## config.mk

```make
export PLATFORM = asap7
export DESIGN_NAME = subtractor_serial
export DESIGN_NICKNAME = d
export VERILOG_FILES = /design/src/rtl/subtractor_serial.sv
export SDC_FILE = /design/constraint.sdc
export NUM_CORES = 1
export LEC_CHECK = 0
export BUFFER_PORTS_ARGS = -buffer_cell BUFx2_ASAP7_75t_R
export CAP_MARGIN = 20
export CORE_UTILIZATION = 59
export CORNER = BC
export CTS_BUF_LIST = BUFx8_ASAP7_75t_R
export DETAILED_ROUTE_END_ITERATION = 8
export PLACE_DENSITY = 0.94
export SYNTH_ARGS = -nofsm -noshare
export SYNTH_HDL_FRONTEND = slang
export SYNTH_SLANG_ARGS = --single-unit
```

## constraint.sdc

```tcl
# times in ps, capacitances in fF
create_clock -name Clk -period 190 [get_ports Clk]
set_input_delay 9.5 -clock Clk [delete_from_list [all_inputs] [get_ports Clk]]
set_output_delay 9.5 -clock Clk [all_outputs]
set_load 2 [all_outputs]
```

## src/rtl/subtractor_serial.sv

```systemverilog
// Bit-serial unsigned subtractor: one full-subtractor cell, LSB first, WIDTH shift cycles per result.
// Define SUBTRACTOR_SERIAL_OVERFLOW_EN to add the registered signed Overflow output.
module subtractor_serial #(
    parameter int WIDTH = 8
) (
    input  logic             Clk,
    input  logic             Reset_n,
    input  logic             Start,
    input  logic [WIDTH-1:0] Minuend,
    input  logic [WIDTH-1:0] Subtrahend,
    output logic             Busy,
    output logic             Done,
    output logic [WIDTH-1:0] Difference,
    output logic             Borrow_out
`ifdef SUBTRACTOR_SERIAL_OVERFLOW_EN
    ,
    output logic             Overflow
`endif
);

    localparam int CW = $clog2(WIDTH);

    localparam logic [1:0] IDLE  = 2'd0;
    localparam logic [1:0] SHIFT = 2'd1;
    localparam logic [1:0] DONE  = 2'd2;

    logic [1:0]       state;
    logic [WIDTH-1:0] a_sr;
    logic [WIDTH-1:0] b_sr;
    logic [WIDTH-2:0] work;
    logic             br;
    logic [CW-1:0]    cnt;

    logic             a;
    logic             b;
    logic             d;
    logic             br_next;
    logic             last;
    logic [WIDTH-1:0] shifted;

    // Single full-subtractor cell on the current LSBs.
    assign a       = a_sr[0];
    assign b       = b_sr[0];
    assign d       = a ^ b ^ br;
    assign br_next = (~a & b) | (~(a ^ b) & br);
    assign last    = (cnt == CW'(WIDTH - 1));
    // Working result is one bit short; the newest bit completes it on the last edge.
    assign shifted = {d, work};

    always_ff @(posedge Clk) begin
        if (!Reset_n) begin
            state      <= IDLE;
            a_sr       <= '0;
            b_sr       <= '0;
            work       <= '0;
            br         <= 1'b0;
            cnt        <= '0;
            Busy       <= 1'b0;
            Done       <= 1'b0;
            Difference <= '0;
            Borrow_out <= 1'b0;
`ifdef SUBTRACTOR_SERIAL_OVERFLOW_EN
            Overflow   <= 1'b0;
`endif
        end else begin
            case (state)
                IDLE: begin
                    Done <= 1'b0;
                    if (Start) begin
                        a_sr  <= Minuend;
                        b_sr  <= Subtrahend;
                        work  <= '0;
                        br    <= 1'b0;
                        cnt   <= '0;
                        Busy  <= 1'b1;
                        state <= SHIFT;
                    end
                end
                SHIFT: begin
                    a_sr <= a_sr >> 1;
                    b_sr <= b_sr >> 1;
                    br   <= br_next;
                    work <= shifted[WIDTH-1:1];
                    cnt  <= cnt + 1'b1;
                    if (last) begin
                        state      <= DONE;
                        Busy       <= 1'b0;
                        Done       <= 1'b1;
                        Difference <= shifted;
                        Borrow_out <= br_next;
`ifdef SUBTRACTOR_SERIAL_OVERFLOW_EN
                        // On the last edge a/b are the latched operand MSBs and d is the result MSB.
                        Overflow   <= (a != b) && (d != a);
`endif
                    end
                end
                DONE: begin
                    Done  <= 1'b0;
                    state <= IDLE;
                end
                default: state <= IDLE;
            endcase
        end
    end

endmodule

```

# Yosys cells after proc, flatten, opt, wreduce, memory -nomap -nowiden
# Cells that the tools add are included.
# op_classes
addsub	1
n_mux	18
n_eq_ne	5
n_bitwise	7
reduce_logical	9
# ops
operator	count
$pmux 8 s2	2
$mux 8	2
$pmux 7 s2	1
$reduce_and 2->1	4
$mux 7	1
$pmux 1 s2	3
$pmux 3 s2	1
$mux 1	4
$mux 2	2
$ne 2x2->1 const B	2
$pmux 2 s2	1
$reduce_bool 2->1	2
$add 3x1->3 const B	1
$eq 3x3->1 const B	1
$mux 3	1
$reduce_and 3->1	1
$and 1x1->1	2
$eq 2x1->1 const B	1
$eq 2x2->1 const B	1
$logic_not 2->1	1
$not 1->1	2
$reduce_or 2->1	1
$xor 1x1->1	2
$or 1x1->1	1
# totals
inputBits	19
register_bits	40
output_inout_bits	11
elab_cells	50

# Depth between registers and ports, before layout
# Gate-level depths: netlist of run 1.
# logic_depth
ltp_word	5
depth_mapped	6
depth_no_buf	5

# Worst setup path before layout of run 1
# Ideal clock, no wire load.
# synth_timing
path_type	reg2reg
from	reg state[0]
to	reg br
path_slack_ps	30.9
period_less_slack_ps	159.1
path_stages_with_launch	7
n_path_buf	2
t_arrival_ps	144.2
path_cell_list	DFFHQNx1 -> INVx1 -> BUFx6f -> OAI21x1 -> BUFx6f -> AO32x1 -> AND2x4
# synth_via
elab_chain_cells	3
# synth_lines
element	line	source
start: declaration	27	logic [1:0] state;
start signal: assignment	52	state <= IDLE;
start signal: assignment	76	state <= SHIFT;
start signal: assignment	86	state <= DONE;
$eq 2x1->1 or $logic_not 2->1 (tied branches)	66	case (state)
$reduce_bool 2->1 (no line) or $ne 2x2->1 (tied branches)	-	
$reduce_and 2->1 (no line)	-	
end signal: assignment	82	br <= br_next;
end: declaration	31	logic br;
# Several ways; a longest one is shown, not always the timed one.
# A chain may end at the register's enable or synchronous reset.

# Final worst setup path of run 1
# layout_timing
from	reg state[0]
to	reg a_sr[0]
# layout_via
elab_chain_cells	3
# layout_lines
element	line	source
$eq 2x1->1 or $logic_not 2->1 (tied branches)	66	
$reduce_bool 2->1 (no line) or $ne 2x2->1 (tied branches)	-	
$reduce_and 2->1 (no line)	-	
end signal: assignment	70	a_sr <= Minuend;
end signal: assignment	80	a_sr <= a_sr >> 1;
end: declaration	28	logic [WIDTH-1:0] a_sr;
# Several ways; a longest one is shown, not always the timed one.

==> summary.txt, run 1 <==
Power
  • Pwr Density: 22,900 mW/mm^2
  • Int Power: approximately 0.00055 W
  • Sw power: 0.000158 W
  • Switching Fraction: 22.4%
  • Maximum vdd drop: 0.00528 V
  • Sequential power share: 49.1%
  • Leak: 19.6 nW
  • Comb pwr share: approximately an eighth
  • Clock power share: 38.0%

CTS
  • Post-CTS Setup Repair Bufs: 0
  • CTS tree: done
  • Clock Tree Buf Depth: 2
  • Clock-pin slew on the worst setup and hold paths: 12 ps
  • Root buffer cell: BUFx8
  • Num CTS Buffers: 5
  • CTS Sinks: 40
  • H-tree depth: 2
  • Clock latency on the worst-skew pair: 36 ps
  • Post-CTS resize count: 0

Finish
  • Area growth from synthesis to layout: 15.6%
  • Fraction of layout cells with a size suffix above 1: 45.4%
  • Final core utilization: 71.5%
  • Fill cell count: roughly 220
  • Multi-input logic area: 12.3 sq um
  • Ant. Diodes: 0
  • Final Net Count: ~250
  • FF+latch area: 11.7 sq um

Logic synthesis
  • Compound-Gate Fraction of Synth Area: 24.6%
  • Avg Inst Size Synth: 0.135 sq um
  • Leading cell types by count after synthesis: DFFHQNx1, AND2x2, INVx1
  • Post-synth top area share: 43.8%
  • Main combinational cell family by area after synthesis: compound AO/OA/AOI/OAI gates
  • Sequential share of the synthesized area: ~44%
  • Simple logic cell fraction of the synthesized area: 20.9%
  • XOR/XNOR Fraction of Synth Area: 0%
  • Synthesized Nets: roughly 220
  • Mapped Cells: just under 200
  • Largest cells by area after synthesis: DFFHQNx1, OA211x2, AND2x2, OAI21x1, NAND2x1
  • Asr flop ratio synth: 0%
  • Synth cell types: 24
  • Synthesized flop and latch total: 40
  • Post-synthesis adder-cell area fraction: 0.767%
  • Synth warn: 1
  • Mapped cell area: 26.6 sq um
  • Most numerous cell in the Yosys netlist: DFFHQNx1
  • Synth Flop Type: DFFHQNx1
  • Synth area leader: DFFHQNx1

Die
  • DIE WIDTH: 8.72 um
  • Initial Util: 61.9%
  • I/O pin cnt: 30
  • Die H: 8.72 um
  • Die Area: 76.0 sq um
  • Rows: 24
  • CORE AREA: between 40 and 50 sq um

Critical path
  • Startpoint types: register
  • Worst flop-to-flop path endpoint: a_sr[0]$_SDFFE_PN0P_
  • Worst R2R Start: state[0]$_SDFFE_PN0P_
  • Critical path peak fanout: 13
  • R2R cell count: 5
  • R2R setup slack: 18 ps
  • Critical Path RT: between 200 and 250 ps
  • CP arrival: around 200 ps
  • Crit. End Element: register
  • Critical path class: register to register

STA
  • Final Critical Period: 172 ps
  • Final TNS setup: 0 ps
  • Crit share post-route: approximately nine tenths
  • RSZ-0062 raised after global routing: false
  • Final Hold Viols: 0
  • Slew HR: 71.1%
  • Worst Tran Pin Value: 92.6 ps
  • Final setup viols: 0
  • Max Slew Vio Count: 0
  • Fmax: 5800 MHz
  • Fin Clk Skew: 1.98 ps

Detailed routing
  • Via density: 6.31
  • M3 WL post-DR: 196 um
  • M2 WL: 154 um
  • Via count: 1,748
  • Drt wl/cell: between 1 and 1.5 um
  • Drt initial violations: 46
  • Post-Route WL: between 400 and 500 um
  • Post-DRT Antenna Nets: 0
  • M4 WL: between 30 and 40 um
  • Number of iterations in the first detailed-routing pass: 4
  • DRC Markers: 0

GRT
  • First-pass GRT wire length: between 600 and 700 um
  • Vias in the first global route: roughly 1,700
  • Tot GR Track Use: under 10%
  • Largest net degree at the start of global routing: around 40
  • Total gr overflow: 0

Worst hold path
  • Hold path start: Subtrahend[0]
  • Hold Path Class: primary input to register
  • Worst Hold Path EP: b_sr[0]$_SDFFE_PN0P_
  • Hold Path Depth: 3

Place
  • Detailed Place HPWL: ~290 um
  • PortBufs: 29
  • Routability congestion estimate: 0.483

Flow run
  • MaxCap Viol Count: 0

Run status
  • Status: finished clean
-- registers in the layout (all words and copies together), names as in the netlist --
| register | cells |
|---|---|
| br | 1 |
| Busy | 1 |
| b_sr | 8 |
| work | 7 |
| Borrow_out | 1 |
| Done | 1 |
| state | 2 |
| a_sr | 8 |
| cnt | 3 |
| Difference | 8 |
-- per-stage QoR --
step / area [sq um] / total power, W / hold slack (ps) / std cells / setup slack, ps
6_report: 30.8 / 0.000706 / 1.70 / 277 / 17.6
5_1_grt: 30.8 / 0.000720 / 1.12 / 277 / 10.7
4_1_cts: 30.8 / 0.000708 / 1.71 / 277 / 19.8
2_1_floorplan: 26.6 / 0.000434 / 25.6 / 197 / 30.9
3_5_place_dp: 29.4 / 0.000446 / 37.7 / 268 / 14.9
3_3_place_gp: 29.4 / 0.000445 / 37.4 / 268 / 16.4
-- timing repair --
action | 4_1_cts | 5_1_grt
hold buffers | 2 | 0
endpoints found under the setup margin | 0 | 0
endpoints found under the hold margin | 2 | 0
-- cells by family after synthesis --
family	Yosys count
AOI/OAI and AO/OA	56
adders and majority gates	1
buffers and inverters	39
DFF	40
and+or+nand+nor	61
-- metal layers --
layer,share of wire [%],track usage (%),vias up
M7,0,0,-
M6,0,0,0
M5,3.5,2.64,0
M4,9.0,3.22,18
M3,49,13.8,87
M2,38,14.8,922
M1,-,-,721
-- worst max path at each step --
stage | slack (ps) | endpoint | start | cells after the start
after floorplan | 31 | br$_SDFFE_PN0P_ | state[0]$_SDFFE_PN0P_ | 6
after global placement | 16 | a_sr[0]$_SDFFE_PN0P_ | state[0]$_SDFFE_PN0P_ | 5
after detailed placement | 15 | Difference[2]$_SDFFE_PN0P_ | state[1]$_SDFFE_PN0P_ | 4
after CTS | 20 | a_sr[0]$_SDFFE_PN0P_ | state[0]$_SDFFE_PN0P_ | 5
after global routing | 11 | Difference[0]$_SDFFE_PN0P_ | state[1]$_SDFFE_PN0P_ | 4
final | 18 | a_sr[0]$_SDFFE_PN0P_ | state[0]$_SDFFE_PN0P_ | 5
-- power by group through the flow --
stage | combinational [W] | clock, W | sequential (W)
after floorplan | 0.0000793 | 0 | 0.000355
after global placement | 0.0000891 | 0 | 0.000356
after detailed placement | 0.0000898 | 0 | 0.000356
after CTS | 0.0000912 | 0.000269 | 0.000347
after global routing | 0.0000952 | 0.000277 | 0.000348
final | 0.0000911 | 0.000268 | 0.000347
-- layout by cell type, fill, tap and decap left out --
cell / instances
NAND2x1: 17
OA21x2: 6
AND3x1: 5
BUFx3: 6
OA211x2: 22
AO21x1: 1
BUFx8: 7
OAI22x1: 4
OR4x2: 1
AND2x4: 1
OAI21x1: 16
FAx1: 1
NOR2x2: 1
BUFx2: 31
AND2x2: 26
AO22x1: 2
INVx1: 25
DFFHQNx1: 40
AND4x1: 1
AO32x1: 5
BUFx6f: 2
NOR2x1: 2
OR3x1: 6
NAND2x2: 1
-- final cells by class --
cell class                 count  area share, %
multi-input combinational    118           40.0
sequential                    40           37.9
timing repair buffer          39           10.0
tap                           48           4.55
clock buffer                   7           3.98
inverter                      25           3.55
-- worst max-delay path: stages, from the launching register on --
cell      delay, ps
DFFHQNx1         45
INVx1            26
NAND2x2          26
BUFx3            27
AND2x2           19
OA211x2          18
(Power assumes the default switching activity.)
==> run 2, diff against run 1 <==
PLACE_DENSITY = 0.82   (was 0.94)
==> summary.txt, run 2 (synthesis gave the netlist of run 1 again) <==
STA
  • Final setup viols: 0 (unchanged)
  • Max Slew Vio Count: 0 (unchanged)
  • Final Hold Viols: 0 (unchanged)
  • RSZ-0062 raised after global routing: false
  • WHS: 2.44 ps (+0.746 ps)
  • Crit share post-route: 89.3% (-1.5 points)
  • Final TNS setup: 0 ps (unchanged)
  • Fin Clk Skew: 1.45 ps (-0.531 ps)
  • Final Critical Period: 170 ps (-2.84 ps)
  • Fmax: 5900 MHz (+1.7%)
  • Slew HR: 72.5% (+1.4 points)
  • Worst Tran Pin Value: 88.1 ps (-4.53 ps)

GRT
  • Tot GR Track Use: 7.12% (+0.056 points)
  • First-pass GRT wire length: 715 um (+3.0%)
  • Vias in the first global route: 1,650 (-0.84%)
  • Total gr overflow: 0 (unchanged)
  • Largest net degree at the start of global routing: 41 (unchanged)

Power
  • Clock power share: 37.9% (about the same)
  • Pwr Density: 22,900 mW/mm^2 (about the same)
  • Maximum vdd drop: 0.00537 V (+1.7%)
  • Sequential power share: 49.3% (+0.2 points)
  • Int Power: 0.000547 W (-0.18%)
  • Leak: 19.6 nW (-0.21%)
  • Sw power: 0.000157 W (-0.68%)
  • Comb pwr share: 12.8% (about the same)
  • Switching Fraction: 22.3% (-0.086 points)

Die
  • CORE AREA: 43.0 sq um (unchanged)
  • I/O pin cnt: 30 (unchanged)
  • DIE WIDTH: 8.72 um (unchanged)
  • Die Area: 76.0 sq um (unchanged)
  • Rows: 24 (unchanged)
  • Die H: 8.72 um (unchanged)
  • Initial Util: 61.9% (unchanged)

Run status
  • Status: finished clean

CTS
  • H-tree depth: 2 (unchanged)
  • Num CTS Buffers: 5 (unchanged)
  • Clock-pin slew on the worst setup and hold paths: 11 ps (about the same)
  • Post-CTS resize count: 0 (unchanged)
  • Clock Tree Buf Depth: 2 (unchanged)
  • Clock latency on the worst-skew pair: 36 ps (about the same)
  • CTS tree: done
  • CTS Sinks: 40 (unchanged)
  • Root buffer cell: BUFx8

Detailed routing
  • Via count: 1,718 (-1.7%)
  • Post-DRT Antenna Nets: 0 (unchanged)
  • Drt initial violations: 64 (+39%)
  • Number of iterations in the first detailed-routing pass: 2 (-2)
  • Via density: 6.22 (-1.4%)
  • Drt wl/cell: 1.50 um (+3.6%)
  • Post-Route WL: 415 um (+3.2%)
  • DRC Markers: 0 (unchanged)

Finish
  • Final Net Count: 248 (-0.40%)
  • Largest registers: Difference x8, a_sr x8, b_sr x8
  • Final Non-Filler Cells: 276 (-0.36%)
  • Final core utilization: 71.3% (-0.20 points)
  • Ant. Diodes: 0 (unchanged)
  • Most common cell after layout, fill and taps aside: DFFHQNx1
  • Area growth from synthesis to layout: 15.3%
  • Fraction of layout cells with a size suffix above 1: 45.2% (-0.24 points)
  • Most frequent cells in the layout: DFFHQNx1, BUFx2, AND2x2, INVx1, OA211x2

Critical path
  • Startpoint types: register
  • Critical path class: register to register
  • Crit. End Element: register
  • Critical Path RT: 219 ps (about the same)
  • CP arrival: 198 ps (-3 ps)
  • Critical path peak fanout: 31 (+18)

Worst hold path
  • Hold Path Class: primary input to register

Place
  • Placed cells: 267 (-0.37%)
  • Routability congestion estimate: 0.498 (+3.0%)
  • Detailed Place HPWL: 307 um (+5.4%)
  • PortBufs: 29 (unchanged)

Flow run
  • MaxCap Viol Count: 0 (unchanged)
[run 2: power groups by stage]
stage	logic, W	clock network [W]	registers (W)
2_1_floorplan	0.0000793	0	0.000355
3_3_place_gp	0.0000878	0	0.000356
3_5_place_dp	0.0000892	0	0.000356
4_1_cts	0.0000903	0.000270	0.000347
5_1_grt	0.0000947	0.000276	0.000347
6_report	0.0000901	0.000267	0.000347
[run 2: cell type report]
type | count | area (sq um)
Clock buffer | 7 | 1.22
Tap cell | 48 | 1.40
Timing Repair Buffer | 38 | 2.99
Sequential cell | 40 | 11.7
Fill cell | 218 | 12.3
Multi-Input combinational cell | 118 | 12.3
Inverter | 25 | 1.09
[run 2: worst max-delay path, cell delays in order, from the launching register on]
cell and delay, ps:
DFFHQNx1 40, INVx1 30, NAND2x2 18, BUFx6f 24
AND2x2 22, OA211x2 19
[run 2: metrics by stage]
step | worst slack, ps | area, sq um | total power, W
finish | 20.4 | 30.7 | 0.000704
global route | 15.9 | 30.7 | 0.000718
CTS | 22.8 | 30.7 | 0.000707
detailed placement | 17.0 | 29.3 | 0.000445
global placement | 20.3 | 29.3 | 0.000443
floorplan | 30.9 | 26.6 | 0.000434
[run 2: what timing repair did]
action,in CTS,in global routing
hold endpoints to repair,2,0
setup buffers,0,0
hold buffers,2,0
[run 2: metal layers]
metal / global-route usage [%] / share of wire (%) / routed length [um]
M3: 14.4 / 51 / 212
M5: 2.36 / 3.4 / 14
M7: 0 / 0 / 0
M4: 2.73 / 8.0 / 33
M2: 15.1 / 37 / 155
M6: 0 / 0 / 0
[run 2: final timing paths]
kind | start | slack (ps) | depth (start not counted) | endpoint
worst max-delay path | state[0]$_SDFFE_PN0P_ | 20 | 5 | b_sr[2]$_SDFFE_PN0P_
worst min-delay path | Subtrahend[0] | 2 | 3 | b_sr[0]$_SDFFE_PN0P_
worst max register to register | state[0]$_SDFFE_PN0P_ | 20 | 5 | b_sr[2]$_SDFFE_PN0P_
worst min register to register | Busy$_SDFFE_PN0P_ | 48 | 2 | Busy$_SDFFE_PN0P_
